Note: the PDK is modified. The flow below ran on ASAP7 with modified .lib files, in which the cells' delays, pin capacitances and power were randomly rescaled. The results are therefore not those of the original ASAP7. The other PDK files (.lef, .gds, wire RC) are unchanged.

==> config.mk <==
export PLATFORM = asap7
export DESIGN_NAME = thor2023_memreq_arb
export DESIGN_NICKNAME = d
export VERILOG_FILES = /design/src/rtl/thor2023_memreq_arb_pkg.sv /design/src/rtl/thor2023_memarb_sel.sv /design/src/rtl/thor2023_memreq_arb.sv
export SDC_FILE = /design/constraint.sdc
export NUM_CORES = 1
export LEC_CHECK = 0
export BUFFER_PORTS_ARGS = -buffer_cell BUFx4_ASAP7_75t_R
export CAP_MARGIN = 20
export CORE_MARGIN = 1
export CORE_UTILIZATION = 40
export CORNER = TC
export CTS_CLUSTER_DIAMETER = 15
export CTS_CLUSTER_SIZE = 10
export DETAILED_ROUTE_END_ITERATION = 10
export GPL_TIMING_DRIVEN = 1
export PLACE_DENSITY = 0.78
export REMOVE_ABC_BUFFERS = 1
export SYNTH_ARGS = -nofsm -noshare
export SYNTH_HDL_FRONTEND = slang
export SYNTH_SLANG_ARGS = --single-unit
export TC_NLDM_LIB_FILES = /design/modified/asap7sc7p5t_AO_RVT_TT_nldm_211120.lib /design/modified/asap7sc7p5t_INVBUF_RVT_TT_nldm_220122.lib /design/modified/asap7sc7p5t_OA_RVT_TT_nldm_211120.lib /design/modified/asap7sc7p5t_SIMPLE_RVT_TT_nldm_211120.lib /design/modified/asap7sc7p5t_SEQ_RVT_TT_nldm_220123.lib
==> constraint.sdc <==
# times in ps, capacitances in fF
create_clock -name clk_i -period 493 [get_ports clk_i]
set_input_delay 73.95 -clock clk_i [delete_from_list [all_inputs] [get_ports clk_i]]
set_output_delay 73.95 -clock clk_i [all_outputs]
set_load 1 [all_outputs]
==> src/rtl/thor2023_memreq_arb_pkg.sv <==
// Thor2023Pkg: shared memory-request types, function codes and arbiter constants.
// Imported by the memory request arbiter and its grant selector.
package Thor2023Pkg;

  typedef enum logic [3:0] {
    MR_NOP         = 4'd0,
    MR_LOAD        = 4'd1,
    MR_LOADZ       = 4'd2,
    MR_STORE       = 4'd3,
    MR_ICACHE_LOAD = 4'd4,
    MR_CACHE       = 4'd5
  } memory_func_t;

  typedef struct packed {
    logic [7:0]   tid;
    memory_func_t func;
    logic [5:0]   tgt;
    logic         wr;
    logic [31:0]  adr;
    logic [31:0]  res;
  } memory_arg_t;

  // First transaction id after reset; id 0 is never issued.
  localparam logic [7:0] MEMARB_TID_FIRST = 8'd1;

  // Advance a transaction id, wrapping 255 back to the first id.
  function automatic logic [7:0] memarb_next_tid(input logic [7:0] tid);
    return (tid == 8'hFF) ? MEMARB_TID_FIRST : tid + 8'd1;
  endfunction

endpackage

==> src/rtl/thor2023_memarb_sel.sv <==
// Grant selector for the memory request arbiter.
// Build macro THOR2023_MEMARB_RR_EN: when defined, round-robin between fetch
// and data; when undefined, data always beats instruction fetch.
module thor2023_memarb_sel
  import Thor2023Pkg::*;
(
`ifdef THOR2023_MEMARB_RR_EN
  input  logic clk_i,
  input  logic rst_i,
`endif
  input  logic grant_ok,
  input  logic ireq_v,
  input  logic dreq_v,
  output logic igrant,
  output logic dgrant
);

`ifdef THOR2023_MEMARB_RR_EN
  // d_pri_q high: data wins the next tie (reset points at data).
  logic d_pri_q;

  // Pick the requester; on a tie the last-granted side loses.
  always_comb begin
    igrant = 1'b0;
    dgrant = 1'b0;
    if (grant_ok) begin
      if (ireq_v && dreq_v) begin
        dgrant = d_pri_q;
        igrant = !d_pri_q;
      end else begin
        dgrant = dreq_v;
        igrant = ireq_v;
      end
    end
  end

  // Hand priority to the side that was not granted.
  always_ff @(posedge clk_i or negedge rst_i) begin
    if (!rst_i)
      d_pri_q <= 1'b1;
    else if (igrant || dgrant)
      d_pri_q <= igrant;
  end
`else
  assign dgrant = grant_ok & dreq_v;
  assign igrant = grant_ok & ireq_v & ~dreq_v;
`endif

endmodule

==> src/rtl/thor2023_memreq_arb.sv <==
// Memory request arbiter: merges fetch and load/store requests into the BIU
// request fifo, tags them with transaction ids, reads the BIU response fifo
// and routes responses back by function code.
// Build macro THOR2023_MEMARB_RR_EN selects round-robin arbitration.
module thor2023_memreq_arb
  import Thor2023Pkg::*;
#(
  parameter int MAX_OUTST = 4
) (
  input  logic        clk_i,
  input  logic        rst_i,
  input  logic        ireq_v_i,
  input  memory_arg_t ireq_i,
  output logic        ireq_rdy_o,
  input  logic        dreq_v_i,
  input  memory_arg_t dreq_i,
  output logic        dreq_rdy_o,
  output memory_arg_t memreq_o,
  input  logic        memreq_full_i,
  input  memory_arg_t memresp_i,
  input  logic        memresp_empty_i,
  output logic        memresp_rd_o,
  output logic        iresp_v_o,
  output memory_arg_t iresp_o,
  output logic        dresp_v_o,
  output memory_arg_t dresp_o,
  output logic [3:0]  outst_o,
  output logic        busy_o
);

  localparam logic [3:0] MAX_CNT = 4'(MAX_OUTST);

  logic        grant_ok;
  logic        igrant;
  logic        dgrant;
  logic        accept;
  logic        rd_pend;
  logic        resp_smp;
  logic [7:0]  tid_q;
  logic [3:0]  outst_q;
  memory_arg_t req_nxt;

  // A fifo write last cycle blocks granting this cycle.
  assign grant_ok = !memreq_full_i && (outst_q < MAX_CNT) && !memreq_o.wr;

  thor2023_memarb_sel u_sel (
`ifdef THOR2023_MEMARB_RR_EN
    .clk_i    (clk_i),
    .rst_i    (rst_i),
`endif
    .grant_ok (grant_ok),
    .ireq_v   (ireq_v_i),
    .dreq_v   (dreq_v_i),
    .igrant   (igrant),
    .dgrant   (dgrant)
  );

  assign ireq_rdy_o = igrant;
  assign dreq_rdy_o = dgrant;
  assign accept     = igrant | dgrant;
  assign resp_smp   = rd_pend;

  // Build the fifo entry: granted request with our tid and the write strobe.
  always_comb begin
    req_nxt     = dgrant ? dreq_i : ireq_i;
    req_nxt.tid = tid_q;
    req_nxt.wr  = 1'b1;
  end

  // Register the request; wr is a single-cycle strobe.
  always_ff @(posedge clk_i or negedge rst_i) begin
    if (!rst_i)
      memreq_o <= '0;
    else if (accept)
      memreq_o <= req_nxt;
    else
      memreq_o.wr <= 1'b0;
  end

  // Transaction id counter, skipping 0 on wrap.
  always_ff @(posedge clk_i or negedge rst_i) begin
    if (!rst_i)
      tid_q <= MEMARB_TID_FIRST;
    else if (accept)
      tid_q <= memarb_next_tid(tid_q);
  end

  // Pop one response at a time; data is sampled the cycle after the pop.
  always_ff @(posedge clk_i or negedge rst_i) begin
    if (!rst_i) begin
      memresp_rd_o <= 1'b0;
      rd_pend      <= 1'b0;
    end else begin
      memresp_rd_o <= !memresp_empty_i && !rd_pend && !memresp_rd_o;
      rd_pend      <= memresp_rd_o;
    end
  end

  // Route sampled responses: fetch loads to the fetch port, all else to data.
  always_ff @(posedge clk_i or negedge rst_i) begin
    if (!rst_i) begin
      iresp_v_o <= 1'b0;
      dresp_v_o <= 1'b0;
      iresp_o   <= '0;
      dresp_o   <= '0;
    end else begin
      iresp_v_o <= resp_smp && (memresp_i.func == MR_ICACHE_LOAD);
      dresp_v_o <= resp_smp && (memresp_i.func != MR_ICACHE_LOAD);
      if (resp_smp && (memresp_i.func == MR_ICACHE_LOAD))
        iresp_o <= memresp_i;
      if (resp_smp && (memresp_i.func != MR_ICACHE_LOAD))
        dresp_o <= memresp_i;
    end
  end

  // Outstanding count; a stray response at zero leaves the count at zero.
  always_ff @(posedge clk_i or negedge rst_i) begin
    if (!rst_i)
      outst_q <= 4'd0;
    else if (accept && !resp_smp)
      outst_q <= outst_q + 4'd1;
    else if (!accept && resp_smp && (outst_q != 4'd0))
      outst_q <= outst_q - 4'd1;
  end

  assign outst_o = outst_q;
  assign busy_o  = (outst_q != 4'd0);

endmodule

==> asap7_excerpts/config.mk <==
# Excerpt of asap7/config.mk
# The design's config.mk overrides what is set with ?=.
export DONT_USE_CELLS          = *x1p*_ASAP7* *xp*_ASAP7*
export DONT_USE_CELLS          += SDF* ICG*
export PLACE_DENSITY ?= 0.60
export MIN_ROUTING_LAYER       ?= M2
export MIN_CLK_ROUTING_LAYER   ?= M4
export MAX_ROUTING_LAYER       ?= M7
==> asap7_excerpts/tech.lef <==
# Excerpt of asap7/lef/asap7_tech_1x_201209.lef
LAYER M1
  TYPE ROUTING ;
  DIRECTION VERTICAL ;
  PITCH 0.036 ;
  WIDTH 0.018 ;
END M1
LAYER M2
  TYPE ROUTING ;
  DIRECTION HORIZONTAL ;
  WIDTH 0.018 ;
  PITCH 0.045 0.036 ;
END M2
LAYER M3
  TYPE ROUTING ;
  DIRECTION VERTICAL ;
  PITCH 0.036 ;
  WIDTH 0.018 ;
END M3
LAYER M4
  TYPE ROUTING ;
  DIRECTION HORIZONTAL ;
  PITCH 0.048 ;
  WIDTH 0.024 ;
END M4
LAYER M5
  TYPE ROUTING ;
  DIRECTION VERTICAL ;
  PITCH 0.048 ;
  WIDTH 0.024 ;
END M5
LAYER M6
  TYPE ROUTING ;
  DIRECTION HORIZONTAL ;
  PITCH 0.064 ;
  WIDTH 0.032 ;
END M6
LAYER M7
  TYPE ROUTING ;
  DIRECTION VERTICAL ;
  PITCH 0.064 ;
  WIDTH 0.032 ;
  TYPE ROUTING ;
  DIRECTION VERTICAL ;
END M7
# Excerpt of asap7/lef/asap7sc7p5t_28_R_1x_220121a.lef
SITE asap7sc7p5t
  CLASS CORE ;
  SIZE 0.054 BY 0.270 ;
END asap7sc7p5t
==> asap7_excerpts/setRC.tcl <==
# Excerpt of asap7/setRC.tcl
# Resistance in kohm and capacitance in fF, per um of wire. Final timing uses extracted values instead.
set_layer_rc -layer M2 -resistance 4.62311E-02 -capacitance 1.84542E-01
set_layer_rc -layer M3 -resistance 3.63251E-02 -capacitance 1.53955E-01
set_layer_rc -layer M4 -resistance 2.03083E-02 -capacitance 1.89434E-01
set_layer_rc -layer M5 -resistance 1.93005E-02 -capacitance 1.71593E-01
set_layer_rc -layer M6 -resistance 1.18619E-02 -capacitance 1.76146E-01
set_layer_rc -layer M7 -resistance 1.25311E-02 -capacitance 1.47030E-01
set_wire_rc -signal -resistance 3.23151E-02 -capacitance 1.73323E-01
set_wire_rc -clock -resistance 5.13971E-02 -capacitance 1.44549E-01
==> asap7_excerpts/modified/cells.lib <==
/* modified .lib: these are not the original PDK's values */
/* Excerpt of the modified library that the flow read. Cells: for some kinds of gate, the type with
   the most instances after synthesis (run 1). It also covers part of the worst setup path after
   synthesis (run 1). Delay tables are given for some arcs of that path, cut to the rows and columns
   near its slews and loads. Of an arc's conditions, only those that set its delay on the path are
   kept. The other tables are samples, cut to their first index points. Units and nominal
   conditions, the same in each file, are given once. Everything else is left out. */
/* /design/modified/asap7sc7p5t_AO_RVT_TT_nldm_211120.lib (modified) */
library (asap7sc7p5t_AO_RVT_TT_nldm_211120) {
  delay_model : table_lookup;
  capacitive_load_unit (1,ff);
  leakage_power_unit : "1pW";
  time_unit : "1ps";
  voltage_unit : "1V";
  nom_voltage : 0.7;
  lu_table_template (delay_template_7x7_x1) {
    variable_1 : input_net_transition;
    variable_2 : total_output_net_capacitance;
  }
  power_lut_template (power_template_7x7_x1) {
    variable_1 : input_transition_time;
    variable_2 : total_output_net_capacitance;
  }
  cell (AO21x1_ASAP7_75t_R) {
    area : 0.08748;
    leakage_power () {
      value : 145.6;
    }
    pin (Y) {
      direction : output;
      function : "(A1 * A2) + (B)";
      max_capacitance : 46.08;
      internal_power () {
        related_pin : "B";
        when : "(!A1 * !A2)";
        rise_power (power_template_7x7_x1) {
          index_1 ("5, 10");
          index_2 ("0.72, 1.44, 2.88");
          values ( \
            "0.0919755, 0.0956647, 0.098685", \
            "0.0881899, 0.0916707, 0.094802" \
          );
        }
      }
    }
    pin (A1) {
      direction : input;
      capacitance : 0.405898;
    }
    pin (A2) {
      direction : input;
      capacitance : 0.416115;
    }
    pin (B) {
      direction : input;
      capacitance : 0.416638;
    }
  }
  cell (AOI211x1_ASAP7_75t_R) {
    area : 0.17496;
    pin (Y) {
      direction : output;
      function : "(!A1 * !B * !C) + (!A2 * !B * !C)";
      max_capacitance : 46.08;
      timing () {
        related_pin : "A2";
        timing_sense : negative_unate;
        timing_type : combinational;
        cell_rise (delay_template_7x7_x1) {
          index_1 ("10, 20");
          index_2 ("0.72, 1.44");
          values ( \
            "19.2125, 24.943", \
            "21.9199, 27.7394" \
          );
        }
      }
    }
    pin (A1) {
      direction : input;
      capacitance : 0.599587;
    }
    pin (A2) {
      direction : input;
      capacitance : 0.660692;
    }
    pin (B) {
      direction : input;
      capacitance : 0.642891;
    }
    pin (C) {
      direction : input;
      capacitance : 0.703859;
    }
  }
}
/* /design/modified/asap7sc7p5t_INVBUF_RVT_TT_nldm_220122.lib (modified) */
library (asap7sc7p5t_INVBUF_RVT_TT_nldm_211120) {
  lu_table_template (delay_template_7x7_x1) {
    variable_1 : input_net_transition;
    variable_2 : total_output_net_capacitance;
  }
  power_lut_template (power_template_7x7_x1) {
    variable_1 : input_transition_time;
    variable_2 : total_output_net_capacitance;
  }
  cell (BUFx2_ASAP7_75t_R) {
    area : 0.0729;
    leakage_power () {
      value : 114.598;
    }
    pin (Y) {
      direction : output;
      function : "A";
      max_capacitance : 92.16;
      internal_power () {
        related_pin : "A";
        rise_power (power_template_7x7_x1) {
          index_1 ("5, 10");
          index_2 ("1.44, 2.88, 5.76");
          values ( \
            "0.1512, 0.15843, 0.16496", \
            "0.148029, 0.154659, 0.162053" \
          );
        }
      }
    }
    pin (A) {
      direction : input;
      capacitance : 0.491537;
    }
  }
  cell (BUFx3_ASAP7_75t_R) {
    area : 0.08748;
    pin (Y) {
      direction : output;
      function : "A";
      max_capacitance : 92.16;
      timing () {
        related_pin : "A";
        timing_sense : positive_unate;
        timing_type : combinational;
        cell_rise (delay_template_7x7_x1) {
          index_1 ("20, 40, 80");
          index_2 ("2.88, 5.76, 11.52");
          values ( \
            "24.5922, 29.1179, 37.5421", \
            "30.3145, 34.9159, 43.4462", \
            "38.0787, 42.7227, 51.2597" \
          );
        }
      }
    }
    pin (A) {
      direction : input;
      capacitance : 0.579223;
    }
  }
  cell (INVx1_ASAP7_75t_R) {
    area : 0.04374;
    leakage_power () {
      value : 64.4601;
    }
    pin (Y) {
      direction : output;
      function : "!A";
      max_capacitance : 46.08;
    }
    pin (A) {
      direction : input;
      capacitance : 0.440149;
    }
  }
  cell (INVx2_ASAP7_75t_R) {
    area : 0.05832;
    pin (Y) {
      direction : output;
      function : "!A";
      max_capacitance : 92.16;
      timing () {
        related_pin : "A";
        timing_sense : negative_unate;
        timing_type : combinational;
        cell_rise (delay_template_7x7_x1) {
          index_1 ("40, 80");
          index_2 ("1.44, 2.88, 5.76");
          values ( \
            "22.452, 30.3261, 41.9949", \
            "30.2376, 41.1363, 57.5315" \
          );
        }
      }
    }
    pin (A) {
      direction : input;
      capacitance : 0.846895;
    }
  }
}
/* /design/modified/asap7sc7p5t_OA_RVT_TT_nldm_211120.lib (modified) */
library (asap7sc7p5t_OA_RVT_TT_nldm_211120) {
  lu_table_template (delay_template_7x7_x1) {
    variable_1 : input_net_transition;
    variable_2 : total_output_net_capacitance;
  }
  cell (OA21x2_ASAP7_75t_R) {
    area : 0.10206;
    leakage_power () {
      value : 160.04;
    }
    pin (Y) {
      direction : output;
      function : "(A1 * B) + (A2 * B)";
      max_capacitance : 92.16;
      timing () {
        related_pin : "A1";
        timing_sense : positive_unate;
        timing_type : combinational;
        cell_rise (delay_template_7x7_x1) {
          index_1 ("5, 10, 20");
          index_2 ("1.44, 2.88, 5.76");
          values ( \
            "22.5073, 26.4426, 33.2728", \
            "24.1302, 28.0628, 34.8846", \
            "27.6625, 31.5354, 38.3691" \
          );
        }
      }
    }
    pin (A1) {
      direction : input;
      capacitance : 0.565778;
    }
    pin (A2) {
      direction : input;
      capacitance : 0.596589;
    }
    pin (B) {
      direction : input;
      capacitance : 0.584107;
    }
  }
}
/* /design/modified/asap7sc7p5t_SIMPLE_RVT_TT_nldm_211120.lib (modified) */
library (asap7sc7p5t_SIMPLE_RVT_TT_nldm_211120) {
  lu_table_template (delay_template_7x7_x1) {
    variable_1 : input_net_transition;
    variable_2 : total_output_net_capacitance;
  }
  cell (AND2x2_ASAP7_75t_R) {
    area : 0.08748;
    leakage_power () {
      value : 91.3695;
    }
    pin (Y) {
      direction : output;
      function : "(A * B)";
      max_capacitance : 92.16;
    }
    pin (A) {
      direction : input;
      capacitance : 0.381828;
    }
    pin (B) {
      direction : input;
      capacitance : 0.415794;
    }
  }
  cell (AND5x1_ASAP7_75t_R) {
    area : 0.11664;
    pin (Y) {
      direction : output;
      function : "(A * B * C * D * E)";
      max_capacitance : 368.64;
      timing () {
        related_pin : "B";
        timing_sense : positive_unate;
        timing_type : combinational;
        cell_fall (delay_template_7x7_x1) {
          index_1 ("40, 80");
          index_2 ("5.76, 11.52");
          values ( \
            "73.001, 101.302", \
            "87.1578, 115.625" \
          );
        }
      }
    }
    pin (A) {
      direction : input;
      capacitance : 0.407209;
    }
    pin (B) {
      direction : input;
      capacitance : 0.369453;
    }
    pin (C) {
      direction : input;
      capacitance : 0.36872;
    }
    pin (D) {
      direction : input;
      capacitance : 0.369857;
    }
    pin (E) {
      direction : input;
      capacitance : 0.398969;
    }
  }
  cell (FAx1_ASAP7_75t_R) {
    area : 0.20412;
    leakage_power () {
      value : 254.627;
    }
    pin (CON) {
      direction : output;
      function : "(!A * !B) + (!A * !CI) + (!B * !CI)";
      max_capacitance : 46.08;
    }
    pin (SN) {
      direction : output;
      function : "(A * B * !CI) + (A * !B * CI) + (!A * B * CI) + (!A * !B * !CI)";
      max_capacitance : 46.08;
      timing () {
        related_pin : "CON";
        timing_sense : negative_unate;
        timing_type : combinational_fall;
        when : "(A * B * !CI)";
        cell_fall (delay_template_7x7_x1) {
          index_1 ("40, 80");
          index_2 ("0.72, 1.44, 2.88");
          values ( \
            "28.71, 36.3841, 48.6898", \
            "37.3994, 47.9608, 64.4538" \
          );
        }
      }
    }
    pin (A) {
      direction : input;
      capacitance : 1.73561;
    }
    pin (B) {
      direction : input;
      capacitance : 1.89687;
    }
    pin (CI) {
      direction : input;
      capacitance : 1.41974;
    }
  }
  cell (NAND2x1_ASAP7_75t_R) {
    area : 0.08748;
    leakage_power () {
      value : 81.1996;
    }
    pin (Y) {
      direction : output;
      function : "(!A) + (!B)";
      max_capacitance : 46.08;
      timing () {
        related_pin : "B";
        timing_sense : negative_unate;
        timing_type : combinational;
        cell_fall (delay_template_7x7_x1) {
          index_1 ("20, 40, 80, 160");
          index_2 ("0.72, 1.44, 2.88");
          values ( \
            "11.0331, 14.1575, 19.1654", \
            "13.936, 18.2511, 25.0205", \
            "17.2596, 23.0989, 32.422", \
            "20.8118, 28.7502, 41.5424" \
          );
        }
      }
    }
    pin (A) {
      direction : input;
      capacitance : 0.70303;
    }
    pin (B) {
      direction : input;
      capacitance : 0.703135;
    }
  }
  cell (NOR2x1_ASAP7_75t_R) {
    area : 0.08748;
    leakage_power () {
      value : 68.9328;
    }
    pin (Y) {
      direction : output;
      function : "(!A * !B)";
      max_capacitance : 46.08;
      timing () {
        related_pin : "A";
        timing_sense : negative_unate;
        timing_type : combinational;
        cell_rise (delay_template_7x7_x1) {
          index_1 ("5, 10");
          index_2 ("0.72, 1.44, 2.88");
          values ( \
            "15.1937, 19.7867, 28.835", \
            "17.6552, 22.2845, 31.3798" \
          );
        }
      }
    }
    pin (A) {
      direction : input;
      capacitance : 0.821115;
    }
    pin (B) {
      direction : input;
      capacitance : 0.834088;
    }
  }
  cell (OR4x1_ASAP7_75t_R) {
    area : 0.10206;
    leakage_power () {
      value : 77.2794;
    }
    pin (Y) {
      direction : output;
      function : "(A) + (B) + (C) + (D)";
      max_capacitance : 46.08;
      timing () {
        related_pin : "C";
        timing_sense : positive_unate;
        timing_type : combinational;
        cell_fall (delay_template_7x7_x1) {
          index_1 ("20, 40, 80");
          index_2 ("2.88, 5.76");
          values ( \
            "74.0806, 90.5379", \
            "79.794, 96.2184", \
            "89.3917, 106.205" \
          );
        }
      }
    }
    pin (A) {
      direction : input;
      capacitance : 0.572328;
    }
    pin (B) {
      direction : input;
      capacitance : 0.529781;
    }
    pin (C) {
      direction : input;
      capacitance : 0.525866;
    }
    pin (D) {
      direction : input;
      capacitance : 0.544543;
    }
  }
  cell (TIEHIx1_ASAP7_75t_R) {
    area : 0.04374;
    leakage_power () {
      value : 0.587478;
    }
    pin (H) {
      direction : output;
      function : "1";
    }
  }
  cell (XOR2x2_ASAP7_75t_R) {
    area : 0.16038;
    leakage_power () {
      value : 303.905;
    }
    pin (Y) {
      direction : output;
      function : "(A * !B) + (!A * B)";
      max_capacitance : 92.16;
      timing () {
        related_pin : "A";
        timing_sense : positive_unate;
        timing_type : combinational;
        when : "!B";
        cell_rise (delay_template_7x7_x1) {
          index_1 ("5, 10, 20");
          index_2 ("1.44, 2.88");
          values ( \
            "34.492, 40.3417", \
            "36.2983, 42.1439", \
            "39.6475, 45.4659" \
          );
        }
      }
    }
    pin (A) {
      direction : input;
      capacitance : 0.699836;
    }
    pin (B) {
      direction : input;
      capacitance : 0.738744;
    }
  }
}
/* /design/modified/asap7sc7p5t_SEQ_RVT_TT_nldm_220123.lib (modified) */
library (asap7sc7p5t_SEQ_RVT_TT_nldm_220123) {
  lu_table_template (delay_template_7x7) {
    variable_1 : input_net_transition;
    variable_2 : total_output_net_capacitance;
  }
  power_lut_template (passive_power_template_7x1) {
    variable_1 : input_transition_time;
  }
  cell (DFFASRHQNx1_ASAP7_75t_R) {
    area : 0.37908;
    leakage_power () {
      value : 193.332;
    }
    pin (QN) {
      direction : output;
      function : "IQN";
      max_capacitance : 46.08;
      timing () {
        related_pin : "CLK";
        timing_sense : non_unate;
        timing_type : rising_edge;
        cell_rise (delay_template_7x7) {
          index_1 ("5, 10");
          index_2 ("1.44, 2.88, 5.76");
          values ( \
            "70.5907, 81.252, 98.8859", \
            "72.7445, 83.413, 101.048" \
          );
        }
      }
    }
    pin (CLK) {
      direction : input;
      capacitance : 0.453641;
      internal_power () {
        when : "(!D * !RESETN * !SETN * !QN)";
        rise_power (passive_power_template_7x1) {
          index_1 ("5, 10, 20");
          values ( \
            "0.232302, 0.229774, 0.225528" \
          );
        }
      }
    }
    pin (D) {
      direction : input;
      capacitance : 0.550445;
    }
    pin (RESETN) {
      direction : input;
      capacitance : 0.724994;
    }
    pin (SETN) {
      direction : input;
      capacitance : 1.05786;
    }
    ff (IQN,IQNN) {
      clear : "!SETN";
      clocked_on : "CLK";
      next_state : "!D";
      preset : "!RESETN";
    }
  }
}
Results with the modified .lib:
Use of the excerpt's cells after synthesis (run 1)
{"cell": "INVx1", "count": 266, "area_um2": 11.635}
{"cell": "DFFASRHQNx1", "count": 265, "area_um2": 100.456}
{"cell": "BUFx2", "count": 258, "area_um2": 18.808}
{"cell": "AO21x1", "count": 236, "area_um2": 20.645}
{"cell": "AND2x2", "count": 86, "area_um2": 7.523}
{"cell": "NAND2x1", "count": 86, "area_um2": 7.523}
{"cell": "OA21x2", "count": 82, "area_um2": 8.369}
{"cell": "AND5x1", "count": 77, "area_um2": 8.981}
{"cell": "BUFx3", "count": 7, "area_um2": 0.612}
{"cell": "OR4x1", "count": 6, "area_um2": 0.612}
{"cell": "XOR2x2", "count": 4, "area_um2": 0.642}
{"cell": "NOR2x1", "count": 4, "area_um2": 0.350}
{"cell": "INVx2", "count": 2, "area_um2": 0.117}
{"cell": "FAx1", "count": 1, "area_um2": 0.204}
{"cell": "AOI211x1", "count": 1, "area_um2": 0.175}
{"cell": "TIEHIx1", "count": 1, "area_um2": 0.044}
{"cell": "other types (14)", "count": 105, "area_um2": 9.973}
{"cell": "total", "count": 1487, "area_um2": 196.670}

Worst setup path after synthesis (run 1), arc by arc
Ideal clock, no wire load.
{"block": "synth_launch", "path_kind": "reg2reg", "launch_clock_arrival_ps": 0.0}
{"cell": "DFFASRHQNx1", "pins": "CLK -> QN", "edges": "rise -> rise", "input_transition_ps": 0.0, "output_load_fF": 3.53, "cell_delay_ps": 83.1}
{"cell": "NAND2x1", "pins": "B -> Y", "edges": "rise -> fall", "input_transition_ps": 55.9, "output_load_fF": 1.52, "cell_delay_ps": 20.6}
{"cell": "OR4x1", "pins": "C -> Y", "edges": "fall -> fall", "input_transition_ps": 24.8, "output_load_fF": 3.31, "cell_delay_ps": 77.9}
{"cell": "INVx2", "pins": "A -> Y", "edges": "fall -> rise", "input_transition_ps": 46.9, "output_load_fF": 3.08, "cell_delay_ps": 33.0}
{"cell": "BUFx3", "pins": "A -> Y", "edges": "rise -> rise", "input_transition_ps": 38.0, "output_load_fF": 6.61, "cell_delay_ps": 35.6}
{"cell": "BUFx3", "pins": "A -> Y", "edges": "rise -> rise", "input_transition_ps": 25.9, "output_load_fF": 6.02, "cell_delay_ps": 31.2}
{"cell": "NAND2x1", "pins": "B -> Y", "edges": "rise -> fall", "input_transition_ps": 23.7, "output_load_fF": 1.42, "cell_delay_ps": 14.8}
{"cell": "FAx1", "pins": "CI -> CON", "edges": "fall -> rise", "input_transition_ps": 20.7, "output_load_fF": 1.25, "cell_delay_ps": 43.4}
{"cell": "FAx1", "pins": "CON -> SN", "edges": "rise -> fall", "input_transition_ps": 73.4, "output_load_fF": 0.79, "cell_delay_ps": 36.9}
{"cell": "AND5x1", "pins": "B -> Y", "edges": "fall -> fall", "input_transition_ps": 52.7, "output_load_fF": 0.42, "cell_delay_ps": 51.2}
{"cell": "AO21x1", "pins": "B -> Y", "edges": "fall -> fall", "input_transition_ps": 11.1, "output_load_fF": 0.66, "cell_delay_ps": 29.4}
{"cell": "AOI211x1", "pins": "A2 -> Y", "edges": "fall -> rise", "input_transition_ps": 13.7, "output_load_fF": 0.55, "cell_delay_ps": 18.9}
{"block": "synth_capture", "t_arrival_ps": 475.9, "required_time_ps": 461.4, "path_slack_ps": -14.5}

Results with the modified .lib:
==> results of run 1 <==
-- Yosys cell counts, types with 6 or more instances --
master         n  area share (%)
OR4x1          6            0.31
AND5x1        77             4.6
BUFx3          7            0.31
NAND2x1       86             3.8
INVx1        266             5.9
DFFASRHQNx1  265              51
BUFx2        258             9.6
AO21x1       236              10
OA21x2        82             4.3
AND3x1        83             3.7
AND2x2        86             3.8
-- cell type report --
type / count / area share (%)
well taps: 162 / 1.83
tie cells: 265 / 4.49
inverters: 270 / 4.63
repair buffers: 535 / 21.2
multi-input cells: 686 / 25.1
clock buffers: 32 / 3.85
flip-flops and latches: 265 / 38.9
-- worst max-delay path: cells and delay by family, from the launching register on --
family	cells	cell delay, ps
AND/OR/NAND/NOR	2	192
flip-flops	1	105
buffers and inverters	1	36
AO/OA/AOI/OAI	1	34
-- power by group through the flow --
| stage | Clock (uW) | Combinational [uW] | Sequential, uW |
|---|---|---|---|
| finish | 610 | 939 | 824 |
| global route | 640 | 988 | 835 |
| CTS | 616 | 943 | 824 |
| detailed placement | 0 | 939 | 830 |
| global placement | 0 | 930 | 828 |
| floorplan | 0 | 527 | 816 |
-- sequential cells by signal (all words and copies together) (netlist names), 4 cells and up --
register,cells
dresp_o,83
iresp_o,83
memreq_o,83
tid_q,8
outst_o,4
-- placed cells by master, fill, tap and decap left out, drive strengths merged --
| cell type | netlist | layout |
|---|---|---|
| NOR2 | 4 | 4 |
| TIEHI | 1 | 265 |
| INV | 270 | 270 |
| OA21 | 82 | 82 |
| OR2 | 1 | 1 |
| AOI211 | 1 | 1 |
| AND5 | 77 | 77 |
| AO21 | 236 | 236 |
| AND2 | 86 | 86 |
| OR3 | 1 | 1 |
| BUF | 265 | 567 |
| FA | 1 | 1 |
| XNOR2 | 3 | 3 |
| AO221 | 1 | 1 |
| AO22 | 2 | 2 |
| AND4 | 3 | 3 |
| AO31 | 1 | 1 |
| OA22 | 1 | 1 |
| OR5 | 4 | 4 |
| AOI21 | 1 | 1 |
| NAND2 | 86 | 86 |
| OR4 | 6 | 6 |
| AND3 | 83 | 83 |
| XOR2 | 4 | 4 |
| OA211 | 1 | 1 |
| OAI21 | 1 | 1 |
| DFFASRHQN | 265 | 265 |
-- stage by stage --
step                      power (uW)  util (%)  hold slack (ps)  cells
after floorplan                 1340         -             40.6   1486
after global placement          1760      51.1             65.5   2169
after detailed placement        1770      51.1             67.0   2169
after CTS                       2380      53.1            0.541   2204
after global routing            2460      53.3            0.208   2215
final                           2370      53.3             4.35   2215
-- metal layers --
layer / vias up / share of wire [%] / global-route usage (%)
M1: 5468 / - / -
M2: 8098 / 34 / 23.6
M3: 1394 / 42 / 18.0
M4: 217 / 20 / 6.96
M5: 2 / 4.2 / 2.67
M6: 0 / 0.058 / 0
M7: - / 0 / 0
-- kinds of logic after synthesis --
family	after synthesis
flip-flops	265
adder cells (fa/ha/maj)	1
AO/OA/AOI/OAI	327
AND/OR/NAND/NOR	351
other	1
XOR/XNOR	7
buffers and inverters	535
-- worst max-delay path by stage --
stage	slack (ps)	endpoint	start	cells past startpoint
after detailed placement	24	outst_o[1]	dreq_v_i	9
after floorplan	-1083	outst_o[1]	memreq_o[64]	8
after global placement	28	outst_o[1]	dreq_v_i	9
final	17	iresp_o[57]	rd_pend	4
after global routing	27	ireq_rdy_o	outst_o[2]	4
after CTS	34	ireq_rdy_o	outst_o[2]	4
-- timing repair --
item / 4_1_cts / 5_1_grt
hold endpoints to repair: 77 / 11
hold buffers: 3 / 11
setup endpoints to repair: 0 / 0
==> metrics.yaml, run 1 <==
run_status:
  status: "finished clean"
yosys:
  avgSynthCellArea_um2: 0.132
  syn-instance-count: 1487
  seq_area_frac_synth_pct: 51.1
  yosys_warnings: 1
  synth-xor-area-share_pct: 0.571
  synthAdderAreaFrac_pct: 0.104
  yosysUniqueCellTypes: 30
  yosys_most_used_dff: "DFFASRHQNx1"
  synth_comb_area_leader: "simple AND/OR/NAND/NOR gates"
  synth_area_um2: 197
  async_flop_share_pct: 100
  synthSimpleGateAreaFrac_pct: 16.9
  synth-compound-area-share_pct: 15.4
  ys_ff_latch: 265
route:
  firstDrtPassIters: 4
  via_per_inst: 6.85
  route.m3.wl_um: 2180
  route.m4.wl_um: 1010
  routedWlPerCell_um: 2.32
  vias: 15200
  ant_nets: 0
  totalWireLength_um: 5130
  drt-m2-wl_um: 1720
  drtIter0Drc: 337
  drcViolationCount: 0
grt:
  grt_pass1_wl_um: 7750
  grt_pass1_vias: 13900
  grt_overflow: 0
  grt_max_degree: 106
  grt_usage_pct: 10.3
floorplanning:
  row_count: 81
  die_y_um: 24.2
  core_um2: 484
  initial_core_util_pct: 40.6
  dieArea_um2: 584
  num_io_pins: 514
  die_w_um: 24.2
cts:
  numClockSinks: 265
  cts_tree: "done"
  clock_latency_ps: 103
  clock_path_buffers: 3
  cts-root-buf: "BUFx8"
  cts_setup_buffers: 0
  clk_transition_reported_paths_ps: 13
  h-tree-depth: 1
  post_cts_resize_count: 0
  cts_buffers: 30
critical_path:
  cp_max_fo: 83
  reg2reg_depth: 4
  r2r-start: "rd_pend"
  start_kind: "flop"
  cpPeakStageDelay_ps: 105
  slowest_stage: "DFFASRHQNx1"
  r2r-end: "iresp_o[57]"
  worstPathRequired_ps: 581
  critPathArrivalTime_ps: 564
  end_kind: "flop"
  rrSetupSlack_ps: 17
  crit_type: "reg -> reg"
  crit_chain: "OR5x1 > BUFx6f > AND2x2 > AO21x1"
timing:
  fin_skew_ps: 10.5
  rsz0062_at_grt: "false"
  slew_headroom_pct: 5.22
  fin_crit_sh_pct: 96.6
  worstMarginPinSlew_ps: 303
  slew_viol_final: 0
  hold_viol: 0
  fin_crit_ps: 476
  timing.setup.tns_ps: 0
  finalSetupViolCount: 0
  fin_ws_ps: 16.9
  max_freq_mhz: 2100
placement:
  io_buffers: 495
  place.gp.congestion: 0.583
  place.detailed.hpwl_um: 3780
  place_area_um2: 247
  pre_cts_slack_ps: 23.9
layout:
  diodes: 0
  fill_cells: 2281
  drive_gt1_share_pct: 36.6
  seqCellArea_um2: 100
  areaGrowthSynthToFinish_pct: 31.3
  multi_input_area_um2: 64.9
  fin_area_um2: 258
  nNetsFinal: 2309
hold_path:
  hp-start: "memresp_i[2]"
  hold_depth: 2
  hold_class: "in -> reg"
  worstHoldEndpoint: "iresp_o[2]"
power_and_ir_drop:
  powerDensity_mw_per_mm2: 9190
  p_clk_share_pct: 25.7
  p_seq_share_pct: 34.7
  leakagePower_uw: 0.165
  sw_frac_of_total_pct: 29.8
  switchingPower_uw: 708
  ir_drop_uv: 3700
  p_int_uw: 1670
  combinationalPowerShare_pct: 39.6
flow_run:
  drv_cap: 0
Power figures use the tool's default switching activity.
==> run 2, diff against run 1 <==
Settings changed: CORE_MARGIN 1 to 1.2, PLACE_DENSITY 0.78 to 0.75.
Clock period 493 ps to 530 ps, I/O delays scaled along.
Results with the modified .lib:
==> metrics.yaml, run 2 (synthesized netlist as in run 1, its figures left out) <==
floorplanning:
  dieArea_um2: 604
  die_y_um: 24.6
  num_io_pins: 514
  die_w_um: 24.6
  initial_core_util_pct: 40.7
  row_count: 81
  core_um2: 483
timing:
  fin_ws_ps: 46.7
  fin_crit_ps: 483
  max_freq_mhz: 2070
  hold_slack_ps: 9.73
  fin_skew_ps: 10.6
  rsz0062_at_grt: "false"
  slew_headroom_pct: 9.04
  worstMarginPinSlew_ps: 291
  hold_viol: 0
  fin_crit_sh_pct: 91.2
  finalSetupViolCount: 0
  slew_viol_final: 0
cts:
  cts_setup_buffers: 0
  cts_buffers: 30
  cts_tree: "done"
  clk_transition_reported_paths_ps: 13
  clock_path_buffers: 3
  postCtsHoldBufs: 3
  cts-root-buf: "BUFx8"
  h-tree-depth: 1
  post_cts_resize_count: 0
  clock_latency_ps: 104
  numClockSinks: 265
run_status:
  status: "finished clean"
critical_path:
  crit_type: "reg -> reg"
  worstPathRequired_ps: 604
  cp_max_fo: 114
  start_kind: "flop"
  critPathArrivalTime_ps: 558
  end_kind: "flop"
power_and_ir_drop:
  ir_drop_uv: 5140
  powerDensity_mw_per_mm2: 8590
  leakagePower_uw: 0.165
  total_power_uw: 2210
route:
  route.m3.wl_um: 2220
  totalWireLength_um: 5360
  route.m4.wl_um: 1060
  drt-m2-wl_um: 1860
  drtIter0Drc: 369
  routedWlPerCell_um: 2.43
  via_per_inst: 6.82
  vias: 15100
  ant_nets: 0
  drcViolationCount: 0
  firstDrtPassIters: 4
flow_run:
  drv_cap: 0
grt:
  grt_max_degree: 115
  grt_overflow: 0
  grt_pass1_wl_um: 8040
  grt_pass1_vias: 13900
  grt_usage_pct: 10.3
layout:
  fill_cells: 2355
  final_common_cell: "BUFx4"
  fin_area_um2: 257
  areaGrowthSynthToFinish_pct: 30.9
  top_regs: "dresp_o x83, iresp_o x83, memreq_o x83"
  drive_gt1_share_pct: 36.4
  nNetsFinal: 2302
  diodes: 0
  mostFrequentLayoutCells: "BUFx4 (494), DFFASRHQNx1 (265), TIEHIx1 (265), INVx1 (264), AO21x1 (236)"
placement:
  io_buffers: 495
  place.gp.congestion: 0.548
  place_area_um2: 247
  pre_cts_slack_ps: 56.0
  place.detailed.hpwl_um: 3980
hold_path:
  hold_class: "in -> reg"
## run 2: changes by cell type in the layout (fill, tap and decap cells not counted)
cell / delta
BUFx2: -11
BUFx3: +8
BUFx6f: -4
## run 2: final timing paths
check / slack [ps] / start / end / depth (start not counted)
setup / recovery: 47 / outst_o[2] / memreq_o[68] / 6
hold / removal: 10 / memresp_i[40] / iresp_o[40] / 2
setup reg to reg: 47 / outst_o[2] / memreq_o[68] / 6
hold reg to reg: 66 / iresp_o[73] / iresp_o[73] / 1
max in group asynchronous: 369 / rst_i / iresp_o[12] / 4
min in group asynchronous: 12 / rst_i / iresp_o[55] / 3
## run 2: worst max-delay path: stages, from the launching register on
cell and delay, ps:
DFFASRHQNx1 95, NAND2x1 25, OR4x1 72, BUFx6f 43, BUFx6f 47, NAND2x1 50, OA21x2 31
## run 2: metal layers
metal  global-route usage, %  part of all wire, %  vias up
M4                      7.04                   20      212
M3                      17.8                   41     1387
M5                      2.63                  4.0        0
M1                         -                    -     5454
M7                         0                    0        -
M6                         0                    0        0
M2                      24.1                   35     8006
## run 2: where the power goes
group | switching, uW | internal (uW)
Combinational | 356 | 519
Clock | 225 | 346
Sequential | 81.8 | 684
Total | 662 | 1550
## run 2: layout make-up
cell class	instances	area [um^2]	share of cell area, %
clock buffers	32	9.94	3.86
well taps	162	4.72	1.83
multi-input cells	686	64.9	25.2
repair buffers	528	54.0	21.0
tie cells	265	11.6	4.50
inverters	270	11.9	4.64
flip-flops and latches	265	100	39.0
## run 2: through the flow
step / TNS (ps) / std cells / utilization [%]
after detailed placement: 0 / 2173 / 51.2
final: 0 / 2208 / 53.3
after global routing: 0 / 2208 / 53.3
after CTS: 0 / 2208 / 53.3
after global placement: 0 / 2173 / 51.2
after floorplan: -66547 / 1486 / -
==> run 3, diff against run 2 <==
Settings changed: ABC_AREA set to 1, CORE_ASPECT_RATIO set to 0.6.
Results with the modified .lib:
==> metrics.yaml, run 3 <==
critical_path:
  end_kind: "output pin"
  slowest_stage: "DFFASRHQNx1"
  critPathArrivalTime_ps: 366
  start_kind: "flop"
  r2r-start: "outst_o[3]"
  cpPeakStageDelay_ps: 87
  crit_chain: "NAND2x2 > INVx2 > NAND3x1 > INVx3 > BUFx4"
  worstPathRequired_ps: 451
  crit_type: "reg -> out"
  cp_max_fo: 22
  rrSetupSlack_ps: 121
  worst-path-buf-inv: 3
  reg2reg_depth: 6
  cp_top_family: "buffers and inverters"
  r2r-end: "memreq_o[40]"
layout:
  drive_gt1_share_pct: 42.9
  seqCellArea_um2: 100
  final_common_cell: "BUFx4"
  diodes: 0
  areaGrowthSynthToFinish_pct: 29.9
  mostFrequentLayoutCells: "BUFx4 (494), INVx1 (278), DFFASRHQNx1 (265), TIEHIx1 (265), AO21x1 (245)"
  top_regs: "dresp_o x83, iresp_o x83, memreq_o x83"
  multi_input_area_um2: 63.9
  nNetsFinal: 2327
  final_core_util_pct: 52.7
  fill_cells: 2467
timing:
  rsz0062_at_grt: "false"
  worstMarginPinSlew_ps: 233
  timing.setup.tns_ps: 0
  slew_viol_final: 0
  slew_headroom_pct: 27.3
  fin_crit_sh_pct: 84.1
  finalSetupViolCount: 0
  fin_skew_ps: 12.4
  max_freq_mhz: 2240
  fin_crit_ps: 446
  fin_ws_ps: 84.1
  hold_viol: 0
yosys:
  avgSynthCellArea_um2: 0.132
  synthTopCellsByArea: "DFFASRHQNx1 (51%), AO21x1 (11%), AND2x2 (11%)"
  syn-instance-count: 1495
  async_flop_share_pct: 100
  seq_area_frac_synth_pct: 50.8
  yosysTopAreaCell: "DFFASRHQNx1"
  yosys_warnings: 1
  synth_commonest_cells: "INVx1 (278), DFFASRHQNx1 (265), AO21x1 (245)"
  ys_ff_latch: 265
  synth_area_um2: 198
  yosysMostFrequentCell: "INVx1"
  yosysUniqueCellTypes: 27
  yosysTopAreaCellShare_pct: 50.8
  yosys_most_used_dff: "DFFASRHQNx1"
route:
  via_per_inst: 6.38
  routedWlPerCell_um: 2.35
  vias: 14200
  totalWireLength_um: 5230
  firstDrtPassIters: 4
  ant_nets: 0
  drtIter0Drc: 296
  drcViolationCount: 0
grt:
  grt_pass1_wl_um: 7760
  grt_usage_pct: 10.1
  grt_pass1_vias: 13700
  grt_overflow: 0
  grt_max_degree: 81
placement:
  io_buffers: 495
  pre_cts_slack_ps: 111
  place.gp.congestion: 0.576
  place.detailed.hpwl_um: 3970
floorplanning:
  dieArea_um2: 610
  core_um2: 487
  num_io_pins: 514
  die_y_um: 19.6
  row_count: 63
  initial_core_util_pct: 40.6
  die_w_um: 31.1
cts:
  cts-root-buf: "BUFx8"
  cts_tree: "done"
  postCtsHoldBufs: 3
  clk_transition_reported_paths_ps: 13
  numClockSinks: 265
  post_cts_resize_count: 0
  clock_latency_ps: 107
  cts_buffers: 30
  cts_setup_buffers: 0
  clock_path_buffers: 3
  h-tree-depth: 1
run_status:
  status: "finished clean"
flow_run:
  drv_cap: 0
power_and_ir_drop:
  leakagePower_uw: 0.169
  ir_drop_uv: 4300
  powerDensity_mw_per_mm2: 8760
hold_path:
  hold_class: "in -> async"
[run 3: cell types whose count changed after synthesis, sizes merged, moves of 4 or more]
cell / change
OAI21: +4
NAND2: +17
OR5: -4
OR4: -6
BUF: -24
INV: +16
AND5: -77
NOR2: +9
AND2: +156
NAND3: +4
OA21: -6
AND3: -82
AO21: +10
[run 3: routing by layer]
layer | GRT usage (%) | routed length (um) | vias to the layer above
M1 | - | - | 5180
M2 | 19.8 | 1650 | 7424
M3 | 18.8 | 2290 | 1092
M4 | 4.40 | 572 | 525
M5 | 7.31 | 723 | 4
M6 | 0 | 0 | 0
M7 | 0 | 0 | -
[run 3: worst max path at each step]
| stage | from | end | depth (start not counted) |
|---|---|---|---|
| after CTS | outst_o[3] | dreq_rdy_o | 5 |
| final | outst_o[3] | dreq_rdy_o | 5 |
| after global placement | memreq_full_i | outst_o[1] | 8 |
| after floorplan | dreq_v_i | memreq_o[0] | 5 |
| after detailed placement | memreq_full_i | outst_o[1] | 8 |
| after global routing | outst_o[3] | dreq_rdy_o | 5 |
[run 3: kinds of logic (layout without fill, tap and decap cells)]
logic type	Yosys count	count (layout)	synth area share (%)
adders and majority gates	1	1	0.103
other	1	265	0.0221
DFF	265	265	50.8
buffers and inverters	527	839	16.8
AOI/OAI and AO/OA	330	330	15.3
xor gates and xnor gates	5	5	0.406
and+or+nand+nor	366	366	16.5
[run 3: power breakdown]
group / total (uW) / switching, uW / internal (uW)
Sequential: 752 / 75.7 / 676
Clock: 575 / 229 / 346
Combinational: 923 / 361 / 561
[run 3: worst reg2reg max path, delay by kind of cell, from the launching register on]
kind	cells	stage delay, ps
simple gates	3	174
flops	1	87
compound gates	1	26
buf+inv	2	93
[run 3: cell type report]
class,instances,area share [%]
Multi-Input combinational cell,702,24.9
Tap cell,158,1.80
Sequential cell,265,39.1
Tie cell,265,4.52
Inverter,286,4.98
Timing Repair Buffer,521,20.8
Clock buffer,32,3.87
[run 3: per-stage QoR]
step	std cells	cell area, um^2	hold WS (ps)	power [uW]
2_1_floorplan	1518	189	46.2	1290
3_3_place_gp	2194	246	64.9	1680
3_5_place_dp	2194	246	66.0	1690
4_1_cts	2229	257	2.27	2270
5_1_grt	2229	257	2.21	2340
6_report	2229	257	7.31	2250
